<file path="src/rtl/rr_mux4_stream_if.sv">
// Stream bundle for the 4:1 round-robin gather mux: four input channels plus one tagged output.
// Packet-end signals are present only when RR_PKT_LOCK_EN is defined.
interface rr_mux4_stream_if #(
  parameter int WIDTH = 8
);
  logic [4*WIDTH-1:0] in_data;
  logic [3:0]         in_valid;
  logic [3:0]         in_ready;
  logic [WIDTH-1:0]   out_data;
  logic [1:0]         out_sel;
  logic               out_valid;
  logic               out_ready;
`ifdef RR_PKT_LOCK_EN
  logic [3:0]         in_last;
  logic               out_last;

  modport master (
    output in_data, in_valid, in_last, out_ready,
    input  in_ready, out_data, out_sel, out_valid, out_last
  );

  modport slave (
    input  in_data, in_valid, in_last, out_ready,
    output in_ready, out_data, out_sel, out_valid, out_last
  );
`else
  modport master (
    output in_data, in_valid, out_ready,
    input  in_ready, out_data, out_sel, out_valid
  );

  modport slave (
    input  in_data, in_valid, out_ready,
    output in_ready, out_data, out_sel, out_valid
  );
`endif
endinterface

</file>
<file path="src/rtl/rr_mux4_stream.sv">
// 4:1 round-robin stream mux with a registered, source-tagged output beat.
// Define RR_PKT_LOCK_EN to hold the grant on one channel until its packet's last beat.
module rr_mux4_stream #(
  parameter int WIDTH = 8
) (
  input logic              clk,
  input logic              rst_n,
  rr_mux4_stream_if.slave  bus
);

  logic [1:0]       rr_ptr_r;
  logic [WIDTH-1:0] out_data_r;
  logic [1:0]       out_sel_r;
  logic             out_valid_r;

  logic             load_s;
  logic             any_s;
  logic             accept_s;
  logic [3:0]       req_s;
  logic [3:0]       rot_s;
  logic [1:0]       start_s;
  logic [1:0]       off_s;
  logic [1:0]       grant_s;
  logic [3:0]       ready_s;
  logic [WIDTH-1:0] sel_data_s;

`ifdef RR_PKT_LOCK_EN
  logic             lock_r;
  logic [1:0]       lock_ch_r;
  logic             out_last_r;
`endif

  assign load_s   = ~out_valid_r | bus.out_ready;
  assign any_s    = |req_s;
  assign accept_s = load_s & any_s;
  assign start_s  = rr_ptr_r + 2'd1;
  assign grant_s  = start_s + off_s;

  // Eligible requests: all valid channels, or only the locked one mid-packet
  always_comb begin
    req_s = bus.in_valid;
`ifdef RR_PKT_LOCK_EN
    if (lock_r) begin
      req_s = bus.in_valid & (4'b0001 << lock_ch_r);
    end else begin
      req_s = bus.in_valid;
    end
`endif
  end

  // Rotate requests so bit 0 is the channel just after the last grant
  always_comb begin
    rot_s = req_s;
    case (start_s)
      2'd0:    rot_s = req_s;
      2'd1:    rot_s = {req_s[0],   req_s[3:1]};
      2'd2:    rot_s = {req_s[1:0], req_s[3:2]};
      2'd3:    rot_s = {req_s[2:0], req_s[3]};
      default: rot_s = req_s;
    endcase
  end

  // Priority pick on the rotated vector gives the offset from start_s
  always_comb begin
    off_s = 2'd0;
    casez (rot_s)
      4'b???1: off_s = 2'd0;
      4'b??10: off_s = 2'd1;
      4'b?100: off_s = 2'd2;
      4'b1000: off_s = 2'd3;
      default: off_s = 2'd0;
    endcase
  end

  // One-hot ready to the granted channel, only when the output can load
  always_comb begin
    ready_s = 4'b0000;
    if (accept_s) begin
      ready_s = 4'b0001 << grant_s;
    end else begin
      ready_s = 4'b0000;
    end
  end

  // Data of the granted channel
  always_comb begin
    sel_data_s = bus.in_data[0 +: WIDTH];
    case (grant_s)
      2'd0:    sel_data_s = bus.in_data[0*WIDTH +: WIDTH];
      2'd1:    sel_data_s = bus.in_data[1*WIDTH +: WIDTH];
      2'd2:    sel_data_s = bus.in_data[2*WIDTH +: WIDTH];
      2'd3:    sel_data_s = bus.in_data[3*WIDTH +: WIDTH];
      default: sel_data_s = bus.in_data[0 +: WIDTH];
    endcase
  end

  // Output register and arbitration pointer; data/sel hold across drain and stall
  always_ff @(posedge clk or negedge rst_n) begin
    if (!rst_n) begin
      out_valid_r <= 1'b0;
      out_data_r  <= {WIDTH{1'b0}};
      out_sel_r   <= 2'd0;
      rr_ptr_r    <= 2'd3;
    end else if (accept_s) begin
      out_valid_r <= 1'b1;
      out_data_r  <= sel_data_s;
      out_sel_r   <= grant_s;
`ifdef RR_PKT_LOCK_EN
      if (bus.in_last[grant_s]) begin
        rr_ptr_r <= grant_s;
      end
`else
      rr_ptr_r    <= grant_s;
`endif
    end else if (load_s) begin
      out_valid_r <= 1'b0;
    end
  end

`ifdef RR_PKT_LOCK_EN
  // Packet lock tracking and registered last flag
  always_ff @(posedge clk or negedge rst_n) begin
    if (!rst_n) begin
      lock_r     <= 1'b0;
      lock_ch_r  <= 2'd0;
      out_last_r <= 1'b0;
    end else if (accept_s) begin
      out_last_r <= bus.in_last[grant_s];
      lock_r     <= ~bus.in_last[grant_s];
      lock_ch_r  <= grant_s;
    end
  end

  assign bus.out_last = out_last_r;
`endif

  assign bus.in_ready  = ready_s;
  assign bus.out_data  = out_data_r;
  assign bus.out_sel   = out_sel_r;
  assign bus.out_valid = out_valid_r;

endmodule

</file>
<file path="src/flat_wrapper.sv">
// flat-port wrapper written by rule: the top's interface ports become plain ports
module rr_mux4_stream_flat 
#(
  parameter int WIDTH = 8
)
  (clk, rst_n, bus_in_data, bus_in_valid, bus_out_ready, bus_in_ready, bus_out_data, bus_out_sel, bus_out_valid);
  rr_mux4_stream_if #(.WIDTH(WIDTH)) bus_i ();
  input logic clk;
  input logic rst_n;
  input wire logic [$bits(bus_i.in_data)-1:0] bus_in_data;
  input wire logic [$bits(bus_i.in_valid)-1:0] bus_in_valid;
  input wire logic [$bits(bus_i.out_ready)-1:0] bus_out_ready;
  output wire logic [$bits(bus_i.in_ready)-1:0] bus_in_ready;
  output wire logic [$bits(bus_i.out_data)-1:0] bus_out_data;
  output wire logic [$bits(bus_i.out_sel)-1:0] bus_out_sel;
  output wire logic [$bits(bus_i.out_valid)-1:0] bus_out_valid;
  assign bus_i.in_data = bus_in_data;
  assign bus_i.in_valid = bus_in_valid;
  assign bus_i.out_ready = bus_out_ready;
  assign bus_in_ready = bus_i.in_ready;
  assign bus_out_data = bus_i.out_data;
  assign bus_out_sel = bus_i.out_sel;
  assign bus_out_valid = bus_i.out_valid;
  rr_mux4_stream #(.WIDTH(WIDTH)) u_core (.clk(clk), .rst_n(rst_n), .bus(bus_i));
endmodule
</file>
<file path="config.mk">
export PLATFORM = asap7
export DESIGN_NAME = rr_mux4_stream_flat
export DESIGN_NICKNAME = d
export VERILOG_FILES = /design/src/rtl/rr_mux4_stream_if.sv /design/src/rtl/rr_mux4_stream.sv /design/src/flat_wrapper.sv
export SDC_FILE = /design/constraint.sdc
export NUM_CORES = 1
export LEC_CHECK = 0
export BUFFER_PORTS_ARGS = -buffer_cell BUFx2_ASAP7_75t_R
export CORE_MARGIN = 2.5
export CORE_UTILIZATION = 50
export CORNER = TC
export DETAILED_ROUTE_END_ITERATION = 12
export MAX_ROUTING_LAYER = M5
export PLACE_DENSITY = 0.83
export SLEW_MARGIN = 10
export SYNTH_ARGS = -nofsm -noshare
export SYNTH_HDL_FRONTEND = slang
export SYNTH_SLANG_ARGS = --single-unit
</file>
<file path="constraint.sdc">
# times in ps, capacitances in fF
create_clock -name clk -period 372 [get_ports clk]
set_clock_uncertainty 5 [all_clocks]
set_input_delay 74.4 -clock clk [delete_from_list [all_inputs] [get_ports clk]]
set_output_delay 74.4 -clock clk [all_outputs]
set_load 2 [all_outputs]
</file>
# After elaboration in Yosys (flattened, before gate mapping)
# Index checks and enable logic that the tools add are counted.
[classes]
n_addsub = 2
mul = 0
n_div = 0
n_lt_le_gt_ge = 0
eq_ne = 9
shifts = 1
mux = 6
bitwise = 3
n_reduce_logical = 4
[ops]
columns = ["op", "n"]
rows = [
  ["8-bit case mux with 4 select lines", 1],
  ["4-bit case mux with 4 select lines", 1],
  ["2-bit == test, second input constant", 5],
  ["2-bit case mux with 3 select lines", 1],
  ["2-bit by 1-bit == test with 1-bit output, second input constant", 2],
  ["4-bit == test, second input constant", 1],
  ["2-bit logical NOT", 2],
  ["4-bit 2-to-1 mux", 1],
  ["4-bit OR reduction", 1],
  ["1-bit by 2-bit << shifter with 4-bit output, first input constant", 1],
  ["3-bit == test, second input constant", 1],
  ["2-bit by 1-bit adder with 2-bit output, second input constant", 1],
  ["2-bit adder", 1],
  ["1-bit 2-to-1 mux", 2],
  ["2-bit nonzero test", 1],
  ["1-bit AND", 1],
  ["1-bit NOT", 1],
  ["1-bit bitwise OR", 1],
]
[totals]
register_bits = 13
latch_bits = 0
ramBits = 0
mem_bits_ro = 0
input_bits = 39
out_inout_bits = 15
wordCells = 29
memories = 0

# Logic depth before layout (Yosys ltp)
# Gate-level depths: netlist (run 1).
[logic_depth]
word_depth = 8
mapped_depth = 9

# Worst setup path before layout (run 1)
# OpenSTA, ideal clock, no wires.
[synth_timing]
path_kind = "input to output"
startpoint = "in bus_in_valid[1]"
endpoint = "out bus_in_ready[3]"
arrival_ps = 236.2
path_slack_ps = 56.4
stages = 7
n_path_buf = 2
cell_sequence = "OR2x2 MAJx2 OA22x2 BUFx6f BUFx6f OR3x1 INVx1"
[synth_via]
elab_chain_cells = 6
[synth_lines]
columns = ["element", "line_no", "rtl"]
rows = [
  ["start, declared", "flat_wrapper.sv:11", "input wire logic [$bits(bus_i.in_valid)-1:0] bus_in_valid;"],
  ["4-bit case mux with 4 select lines", "rr_mux4_stream.sv:54", "case (start_s)"],
  ["4-bit == test (tied with other cells)", "rr_mux4_stream.sv:66", "casez (rot_s)"],
  ["2-bit case mux with 3 select lines", "rr_mux4_stream.sv:66", ""],
  ["2-bit adder", "rr_mux4_stream.sv:37", "assign grant_s = start_s + off_s;"],
  ["1-bit by 2-bit << shifter with 4-bit output", "rr_mux4_stream.sv:79", "ready_s = 4'b0001 << grant_s;"],
  ["4-bit 2-to-1 mux *", "rr_mux4_stream.sv:78", "if (accept_s) begin"],
  ["end, declared", "flat_wrapper.sv:13", "output wire logic [$bits(bus_i.in_ready)-1:0] bus_in_ready;"],
]
# Every way passes the cells marked *; elsewhere a longest branch is shown, timed or not.

# Worst setup path in the final report (run 1)
[layout_timing]
startpoint = "reg u_core.rr_ptr_r[0]"
endpoint = "out bus_in_ready[3]"
[layout_via]
elab_chain_cells = 8
[layout_lines]
columns = ["element", "line_no", "rtl"]
rows = [
  ["start, declared", "rr_mux4_stream.sv:11", "logic [1:0] rr_ptr_r;"],
  ["start signal, assigned", "rr_mux4_stream.sv:113", "rr_ptr_r <= grant_s;"],
  ["2-bit by 1-bit adder with 2-bit output *", "rr_mux4_stream.sv:36", "assign start_s = rr_ptr_r + 2'd1;"],
  ["2-bit == test (tied with other cells)", "rr_mux4_stream.sv:54", ""],
  ["4-bit case mux with 4 select lines", "rr_mux4_stream.sv:54", ""],
  ["4-bit == test (tied with other cells)", "rr_mux4_stream.sv:66", ""],
  ["2-bit case mux with 3 select lines", "rr_mux4_stream.sv:66", ""],
  ["2-bit adder *", "rr_mux4_stream.sv:37", ""],
  ["1-bit by 2-bit << shifter with 4-bit output *", "rr_mux4_stream.sv:79", ""],
  ["4-bit 2-to-1 mux *", "rr_mux4_stream.sv:78", ""],
]
# Marked as above.

==> metrics.yaml, run 1 <==
floorplan:
  rows: 20
  pin_count: 54
  die_area_sq_um: 117
  chipWidth_um: 10.8
  coreArea_sq_um: 31.2
  start_util_pct: 54.4
  die_height_um: 10.8
global_route:
  grt_max_degree: 19
  grt_pass1_wl_um: 657
  grt_overflow: 0
  grt_pass1_vias: 1429
  track_usage_pct: 5.80
timing:
  worst_pin_slew_ps: 75.1
  holdWs_ps: 25.9
  final_max_slew_viol_count: 0
  rsz0062_at_grt: "no"
  setup_viol: 0
  max_slew_margin_pct: 76.5
  hold_violations: 0
  period_share_pct: 95.8
  tns_ps: 0
  post-route-min-period_ps: 356
  fmax_mhz: 2810
place:
  dp_hpwl_um: 398
  gp_congestion: 0.538
  port_buffers: 53
run_status:
  status: "finished clean"
pwr:
  p_leak_nw: 14.9
  vdd_drop_max_v: 0.00614
  power_mw: 0.229
  p_per_area_mw_per_mm2: 10200
logic_synthesis:
  synth_cells: 134
  yosysUniqueCellTypes: 31
  ys_seq_area_share_pct: 29.0
  avgSynthCellArea_sq_um: 0.127
  syn-cell-area_sq_um: 17.0
  synth_top_area_share_pct: 29.0
  synthArstFlopShare_pct: 100
  yosys.area.top_type: "DFFASRHQNx1"
  synthTopCellsByArea: "DFFASRHQNx1 29%, OA22x2 8.6%, INVx1 8.5%"
  ys.warnings.count: 1
  synthFlopType: "DFFASRHQNx1"
  yosys_register_bits: 13
critical_path:
  critical_path_class: "flop to primary output"
  cpPeakStageDelay_ps: 72
  required_ps: 293
  path_delay_family: "simple AND/OR/NAND/NOR gates"
  crit_path_max_fanout: 10
  slowest_stage: "DFFASRHQNx1"
  end_kind: "primary output"
  arrival_ps: 277
  crit_path_start_kind: "flop"
  crit_chain: "BUFx3 > AO22x1 > AND2x4 > NOR2x1 > OR3x1 > INVx1 > BUFx2"
  critPathBufInv: 3
clocking:
  cts_tree: "done"
  cts_buffers: 3
  cts_sinks: 13
  htree_levels: 1
  cts_resized: 0
  cts_buffer_depth: 2
  clk_latency_ps: 41
  cts-root-buf: "BUFx2"
  cts_hold_buf: 0
  path_clk_slew_ps: 24
cells_and_area:
  final_util_pct: 72.0
  nNetsFinal: 243
  layout-drive-gt1-share_pct: 45.8
  syn2layout_area_growth_pct: 32.3
  n_antenna_cell: 0
route:
  m3_length_um: 196
  routed_wirelength_um: 446
  dr.pass1.iters: 3
  detailroute.via_count: 1460
  m2Wirelength_um: 132
  viasPerCell: 6.01
  avgRoutedWirePerCell_um: 1.84
  drcViolationCount: 0
  drtAntennaViolNets: 0
  drt_iter0_drc: 26
  dr_wl_m4_um: 46
run:
  max_cap_violations: 0
min_path:
  hp-class: "input pin to async pin"
[timing repair]
action,4_1_cts,5_1_grt
endpoints found under the setup margin,2,1
setup buffers,1,1
hold endpoints to repair,0,0
[kinds of logic (layout without fill, tap and decap cells)]
logic type	count (synthesis)	after routing	synth area share, %
xor+xnor	1	1	0.944
simple gates	22	22	12.1
compound gates	54	54	41.3
buf+inv	42	99	15.6
other cells	1	13	0.258
fa+ha+maj	1	1	0.773
flops	13	13	29.0
[sequential cells by signal (all words and copies together), names as in the netlist]
name / cells
u_core.bus.out_valid: 1
u_core.rr_ptr_r: 2
u_core.bus.out_sel: 2
u_core.bus.out_data: 8
[synthesized netlist by cell type (2+ instances only)]
master       instances
OA22x2              10
NOR2x1               3
AO221x1              8
OA21x2               5
OAI21x1              3
AO21x1               2
BUFx6f               5
OR3x1                2
AOI22x1              8
DFFASRHQNx1         13
AOI21x1             10
NAND2x1              9
INVx1               33
AND2x2               2
OR2x2                2
AO22x1               3
OA211x2              2
[power breakdown]
| part | internal (mW) | switching, mW |
|---|---|---|
| registers | 0.0563 | 0.00998 |
| clock network | 0.0109 | 0.0133 |
| logic | 0.0688 | 0.0701 |
| total | 0.136 | 0.0934 |
[final timing paths]
path	from	endpoint	slack, ps	depth (start not counted)
max reg2reg	u_core.rr_ptr_r[1]$_DFFE_PN1P_	u_core.bus.out_data[6]$_DFFE_PN0P_	63	8
min	rst_n	u_core.bus.out_data[5]$_DFFE_PN0P_	26	1
max	u_core.rr_ptr_r[0]$_DFFE_PN1P_	bus_in_ready[3]	16	7
min reg2reg	u_core.bus.out_data[1]$_DFFE_PN0P_	u_core.bus.out_data[1]$_DFFE_PN0P_	52	1
min in group clk	bus_in_data[3]	u_core.bus.out_data[3]$_DFFE_PN0P_	50	3
max in group asynchronous	rst_n	u_core.rr_ptr_r[0]$_DFFE_PN1P_	297	1
[layout make-up]
class,count,area [sq um]
inverters,34,1.53
flip-flops and latches,13,4.93
repair buffers,61,4.62
fillers,177,8.73
clock buffers,4,0.292
tie cells,13,0.569
well taps,40,1.17
multi-input cells,78,9.36
[routing by layer]
metal | up-vias | GRT usage (%) | part of all wire (%)
M1 | 584 | - | -
M2 | 755 | 7.15 | 30
M3 | 82 | 8.82 | 44
M4 | 39 | 1.90 | 10
M5 | 0 | 4.16 | 16
M6 | 0 | - | 0
M7 | - | - | 0
[cells in the final DEF (no fill, tap or decap), drive strengths merged, types with 5 or more instances in the layout]
| cell | n |
|---|---|
| AO221 | 8 |
| AOI21 | 10 |
| AOI22 | 8 |
| BUF | 65 |
| DFFASRHQN | 13 |
| INV | 34 |
| NAND2 | 9 |
| OA21 | 5 |
| OA22 | 10 |
| TIEHI | 13 |
[stage by stage]
stage,instance area (sq um),std cells,worst slack [ps]
after global placement,21.9,237,34.7
after CTS,22.4,242,11.1
after global routing,22.5,243,6.17
final,22.5,243,15.5
after floorplan,17.5,146,56.4
after detailed placement,21.9,237,31.2
No activity file was read; power rests on OpenSTA's default activity.
==> inputs of run 2 (changes only) <==
--- a/config.mk
+++ b/config.mk
@@ -5,13 +5,15 @@
 export SDC_FILE = /design/constraint.sdc
 export NUM_CORES = 1
 export LEC_CHECK = 0
+export ABC_AREA = 1
 export BUFFER_PORTS_ARGS = -buffer_cell BUFx2_ASAP7_75t_R
+export CAP_MARGIN = 5
 export CORE_MARGIN = 2.5
-export CORE_UTILIZATION = 50
+export CORE_UTILIZATION = 54
 export CORNER = TC
 export DETAILED_ROUTE_END_ITERATION = 12
 export MAX_ROUTING_LAYER = M5
-export PLACE_DENSITY = 0.83
+export PLACE_DENSITY = 0.84
 export SLEW_MARGIN = 10
 export SYNTH_ARGS = -nofsm -noshare
 export SYNTH_HDL_FRONTEND = slang
==> run 2 against run 1 <==
Net effect:
- the run now ends with setup timing unresolved
- die area increased by 17%
- first-iteration DRC count decreased by 42%
- non-clock buffer count increased by 28
- flip-flop and latch count unchanged
==> metrics.yaml, run 2 <==
logic_synthesis:
  synthArstFlopShare_pct: 100  # unchanged
  synth_top_area_share_pct: 20.4  # -8.6 points
  yosys_register_bits: 13  # unchanged
  avgSynthCellArea_sq_um: 0.125  # -1.3%
  syn-cell-area_sq_um: 24.2  # +42%
  yosysUniqueCellTypes: 26  # -16%
  yosys.area.top_type: "DFFASRHQNx1"
  synthTopCellsByArea: "DFFASRHQNx1 20%, OAI21x1 14%, NAND3x1 13%"
  synth_cells: 193  # +44%
  yosysMostFrequentCell: "INVx1"
  synth_common_cells: "30 x INVx1, 28 x OAI21x1, 26 x NAND2x1, 19 x NAND3x1, 19 x NOR2x1"
  ys_seq_area_share_pct: 20.4  # -8.6 points
  synthFlopType: "DFFASRHQNx1"
  ys.warnings.count: 1  # unchanged
critical_path:
  end_kind: "primary output"
  critical_path_class: "flop to primary output"
  worst_r2r_startpoint: "u_core.rr_ptr_r[1]$_DFFE_PN1P_"
  crit_path_max_fanout: 7  # -3
  arrival_ps: 360  # +83 ps
  crit_start: "u_core.rr_ptr_r[1]$_DFFE_PN1P_"
  crit_path_start_kind: "flop"
  required_ps: 293  # about the same
  r2r_slack_ps: -14  # -76 ps
floorplan:
  start_util_pct: 56.1  # +1.7 points
  pin_count: 54  # unchanged
  chipWidth_um: 11.7  # +7.9%
  coreArea_sq_um: 43.0  # +38%
  die_height_um: 11.7  # +7.9%
  rows: 24  # +20%
  die_area_sq_um: 137  # +17%
clocking:
  clk_latency_ps: 43  # +2 ps
  cts_tree: "done"
  path_clk_slew_ps: 27  # +3 ps
  cts_hold_buf: 0  # unchanged
  htree_levels: 1  # unchanged
  cts_buffers: 3  # unchanged
  cts-root-buf: "BUFx2"
  cts_buffer_depth: 2  # unchanged
  cts_sinks: 13  # unchanged
min_path:
  hp-class: "input pin to async pin"
route:
  drtAntennaViolNets: 0  # unchanged
  m2Wirelength_um: 197  # +49%
  avgRoutedWirePerCell_um: 1.80  # -1.8%
  drt_iter0_drc: 15  # -42%
  drcViolationCount: 0  # unchanged
  m3_length_um: 283  # +44%
  viasPerCell: 5.85  # -2.6%
  routed_wirelength_um: 613  # +37%
  dr.pass1.iters: 3  # unchanged
  detailroute.via_count: 1990  # +36%
  dr_wl_m4_um: 59  # +28%
place:
  gp_congestion: 0.575  # +6.8%
  dp_hpwl_um: 521  # +31%
  port_buffers: 53  # unchanged
run:
  max_cap_violations: 0  # unchanged
global_route:
  grt_max_degree: 18  # -1
  track_usage_pct: 7.10  # +1.3 points
  grt_pass1_vias: 1940  # +36%
  grt_overflow: 0  # unchanged
  grt_pass1_wl_um: 962  # +46%
timing:
  max_slew_margin_pct: 80.5  # +3.9 points
  post-route-min-period_ps: 440  # +83.4 ps
  rsz0062_at_grt: "yes"
  setup_viol: 12  # +12
  hold_violations: 0  # unchanged
  worst_pin_slew_ps: 62.5  # -12.6 ps
  final_max_slew_viol_count: 0  # unchanged
  worst_slack_ps: -67.8  # -83.4 ps
  fmax_mhz: 2270  # -19%
  tns_ps: -308  # -308 ps
  period_share_pct: 118  # +22 points
cells_and_area:
  nNetsFinal: 332  # +37%
  n_antenna_cell: 0  # unchanged
  largest_register_ffs: 8  # unchanged
  layout-drive-gt1-share_pct: 39.7  # -6.1 points
  syn2layout_area_growth_pct: 37.2
  final_common_cell: "BUFx2"
  final_cell_mix: "53 x BUFx2, 29 x INVx1, 28 x OAI21x1, 27 x BUFx3, 26 x NAND2x1"
run_status:
  violations: "setup timing"
  status: "finished, violations left"
## run 2: worst paths after layout
check,endpoint,depth (start not counted)
worst max-delay path,bus_in_ready[2],12
worst min-delay path,u_core.bus.out_data[1]$_DFFE_PN0P_,1
worst max register to register,u_core.bus.out_data[6]$_DFFE_PN0P_,14
worst min register to register,u_core.bus.out_sel[0]$_DFFE_PN0P_,2
max in group asynchronous,u_core.rr_ptr_r[0]$_DFFE_PN1P_,1
min in group clk,u_core.bus.out_data[7]$_DFFE_PN0P_,3
## run 2: layout make-up
| cell class | instances | area, sq um |
|---|---|---|
| Inverter | 33 | 1.52 |
| Tie cell | 13 | 0.569 |
| Timing Repair Buffer | 89 | 7.67 |
| Clock buffer | 4 | 0.423 |
| Multi-Input combinational cell | 140 | 16.6 |
| Tap cell | 48 | 1.40 |
| Sequential cell | 13 | 4.93 |
| Fill cell | 228 | 9.90 |
## run 2: what timing repair did
item,CTS,global route
endpoints found under the hold margin,0,0
gates resized for setup,8,7
setup buffers,3,1
pin swaps,9,10
endpoints found under the setup margin,16,14
cloned,1,0
## run 2: worst max-delay path: stages, from the launching register on
cell	delay (ps)
DFFASRHQNx1	73
BUFx6f	30
NOR2x2	20
NAND2x1	14
OAI21x1	10
NOR2x1	23
NAND2x2	29
INVx2	11
AOI21x1	16
OAI21x1	23
NAND2x2	20
AND3x1	26
BUFx3	20
## run 2: per-layer routing
| layer | vias up | GRT usage [%] | share of wire (%) |
|---|---|---|---|
| M1 | 798 | - | - |
| M2 | 1029 | 10.6 | 32 |
| M3 | 115 | 10.9 | 46 |
| M4 | 48 | 1.32 | 9.6 |
| M5 | 0 | 3.85 | 12 |
| M6 | 0 | - | 0 |
| M7 | - | - | 0 |
## run 2: kinds of logic after synthesis
logic type                Yosys count  share of synthesized area [%]
xor gates and xnor gates            2                           1.45
DFF                                13                           20.4
buffers and inverters              39                           10.6
other                               1                          0.181
and+or+nand+nor                    90                           44.7
AOI/OAI and AO/OA                  48                           22.7
## run 2: stage by stage
step / hold slack, ps / utilization (%) / worst slack, ps / cell area, sq um / instances
2_1_floorplan: 42.7 / - / -41.7 / 24.7 / 205
3_3_place_gp: 65.2 / 74.1 / -16.7 / 31.9 / 331
3_5_place_dp: 65.9 / 74.1 / -23.6 / 31.9 / 331
4_1_cts: 26.0 / 76.3 / -68.0 / 32.8 / 339
5_1_grt: 25.6 / 77.0 / -78.9 / 33.1 / 340
6_report: 24.5 / 77.0 / -67.8 / 33.1 / 340
Power of run 2 is left out: the tool's default activity adds up to more than one toggle a clock period on the data nets, which glitch-free logic cannot reach.
==> inputs of run 3 (changes only) <==
==> constraint.sdc (replaced) <==
# times in ps, capacitances in fF
create_clock -name clk -period 372 [get_ports clk]
set_clock_uncertainty 5 [all_clocks]
set_input_delay 18.6 -clock clk [delete_from_list [all_inputs] [get_ports clk]]
set_output_delay 18.6 -clock clk [all_outputs]
set_load 2 [all_outputs]
==> run 3 against run 2 <==
Net effect:
- critical endpoint unchanged
- critical path depth unchanged
- flip-flop and latch count did not move
- routed wire length grew 5.2%
- clock-buffer cell count is the same
- the flow still finishes with violations (setup timing)
- via count rose by 2.3%
- highest routed layer unchanged
==> metrics.yaml, run 3 (same netlist as run 2, synthesis figures left out) <==
floorplan:
  die_area_sq_um: 137  # unchanged
  chipWidth_um: 11.7  # unchanged
  start_util_pct: 56.1  # unchanged
  pin_count: 54  # unchanged
  coreArea_sq_um: 43.0  # unchanged
  rows: 24  # unchanged
  die_height_um: 11.7  # unchanged
timing:
  holdWs_ps: 1.38  # -23.1 ps
  rsz0062_at_grt: "yes"
  fmax_mhz: 2530  # +11%
  setup_viol: 14  # +2
  final_max_slew_viol_count: 0  # unchanged
  post-route-min-period_ps: 395  # -44.4 ps
  max_slew_margin_pct: 53.3  # -27 points
  worst_slack_ps: -23.4  # +44.4 ps
  period_share_pct: 106  # -12 points
  hold_violations: 0  # unchanged
  worst_pin_slew_ps: 149  # +86.9 ps
critical_path:
  critPathBufInv: 3  # unchanged
  path_delay_family: "simple AND/OR/NAND/NOR gates"
  cpPeakStageDelay_ps: 75  # +3 ps
  end_kind: "primary output"
  crit_path_max_fanout: 7  # unchanged
  critical_path_class: "flop to primary output"
  arrival_ps: 372  # +11 ps
  slowest_stage: "DFFASRHQNx1"
  crit_path_start_kind: "flop"
  required_ps: 348  # +56 ps
  crit_chain: "BUFx6f > NOR2x2 > NAND2x1 > OAI21x1 > NOR2x1 > NAND2x2 > INVx2 > AOI21x1 > OAI21x1 > NAND2x2 > AND3x1 > BUFx3"
route:
  detailroute.via_count: 2035  # +2.3%
  routed_wirelength_um: 645  # +5.2%
  dr.pass1.iters: 2  # -1
  drtAntennaViolNets: 0  # unchanged
  viasPerCell: 5.92  # +1.1%
  m2Wirelength_um: 209  # +6.1%
  drcViolationCount: 0  # unchanged
  m3_length_um: 302  # +6.7%
  avgRoutedWirePerCell_um: 1.88  # +4.0%
  dr_wl_m4_um: 70  # +19%
  drt_iter0_drc: 52  # +37
global_route:
  grt_pass1_vias: 1910  # -1.5%
  grt_max_degree: 15  # -3
  track_usage_pct: 7.20  # +0.096 points
  grt_overflow: 0  # unchanged
  grt_pass1_wl_um: 962  # unchanged
cells_and_area:
  final_util_pct: 78.7  # +1.7 points
  layout-drive-gt1-share_pct: 41.2  # +1.5 points
  largest_register_ffs: 8  # unchanged
  n_antenna_cell: 0  # unchanged
  syn2layout_area_growth_pct: 40.3
  final_cell_mix: "64 x BUFx2, 29 x INVx1, 28 x OAI21x1, 26 x NAND2x1, 20 x BUFx3"
  fin_area_sq_um: 33.9  # +2.2%
  final_common_cell: "BUFx2"
  nNetsFinal: 336  # +1.2%
  fillers: 210  # -7.9%
place:
  place_ws_ps: -6.69  # +16.9 ps
  gp_congestion: 0.571  # -0.71%
  dp_hpwl_um: 486  # -6.7%
  postPlaceCellArea_sq_um: 30.0  # -5.9%
  port_buffers: 53  # unchanged
run_status:
  violations: "setup timing"
  status: "finished, violations left"
run:
  max_cap_violations: 0  # unchanged
clocking:
  cts_buffer_depth: 2  # unchanged
  cts-root-buf: "BUFx2"
  path_clk_slew_ps: 26  # about the same
  cts_sinks: 13  # unchanged
  clk_latency_ps: 42  # about the same
  cts_tree: "done"
  cts_buffers: 3  # unchanged
  htree_levels: 1  # unchanged
min_path:
  hp-class: "input pin to async pin"
run 3: cell count changes in the layout (fill, tap and decap cells not counted), moves of 2 or more:
cell / previous run / this run
BUFx12f: 0 / 3
BUFx2: 53 / 64
BUFx3: 27 / 20
BUFx6f: 9 / 7
run 3: per-layer routing:
layer | share of wire, % | GRT usage, % | up-vias
M1 | - | - | 805
M2 | 32 | 11.3 | 1070
M3 | 47 | 10.9 | 121
M4 | 11 | 1.61 | 39
M5 | 9.8 | 3.20 | 0
M6 | 0 | - | 0
M7 | 0 | - | -
run 3: worst paths after layout:
| path | endpoint | slack [ps] | start | cells after the start |
|---|---|---|---|---|
| setup / recovery | bus_in_ready[2] | -23 | u_core.rr_ptr_r[1]$_DFFE_PN1P_ | 12 |
| hold / removal | u_core.bus.out_data[2]$_DFFE_PN0P_ | 1 | rst_n | 3 |
| setup reg to reg | u_core.bus.out_data[4]$_DFFE_PN0P_ | -13 | u_core.rr_ptr_r[1]$_DFFE_PN1P_ | 14 |
| hold reg to reg | u_core.bus.out_sel[0]$_DFFE_PN0P_ | 65 | u_core.bus.out_sel[0]$_DFFE_PN0P_ | 2 |
| max in group asynchronous | u_core.rr_ptr_r[0]$_DFFE_PN1P_ | 318 | rst_n | 3 |
| min in group clk | u_core.bus.out_data[2]$_DFFE_PN0P_ | 5 | bus_in_data[18] | 5 |
run 3: cell type report:
class,count,area (sq um),area share (%)
repair buffers,93,8.28,24.4
tie cells,13,0.569,1.68
flip-flops and latches,13,4.93,14.5
inverters,33,1.52,4.48
well taps,48,1.40,4.13
clock buffers,4,0.292,0.861
multi-input cells,140,16.9,49.9
run 3: worst register-to-register path: stages (launching register included):
cell         delay [ps]
DFFASRHQNx1          75
BUFx6f               32
NOR2x2               20
BUFx3                23
AOI22x1              12
NAND2x1              24
NOR2x2               26
NOR2x2               17
NOR2x2               13
OAI21x1              31
NAND2x2              14
BUFx3                30
AOI21x1              18
NOR2x1               14
OAI21x1              14
run 3: per-stage QoR:
step	instances	setup TNS [ps]
CTS	341	-112
global route	344	-340
finish	344	-175
floorplan	205	0
detailed placement	310	-55.9
global placement	310	-8.25
run 3: timing repair:
| action | CTS | global route |
|---|---|---|
| setup buffers | 15 | 3 |
| hold buffers | 11 | 0 |
| endpoints found under the hold margin | 22 | 0 |
| endpoints found under the setup margin | 14 | 14 |
| gates cloned | 1 | 0 |
| resized for setup | 15 | 2 |
| pin swaps | 15 | 10 |
Power of run 3 is left out for the same reason.
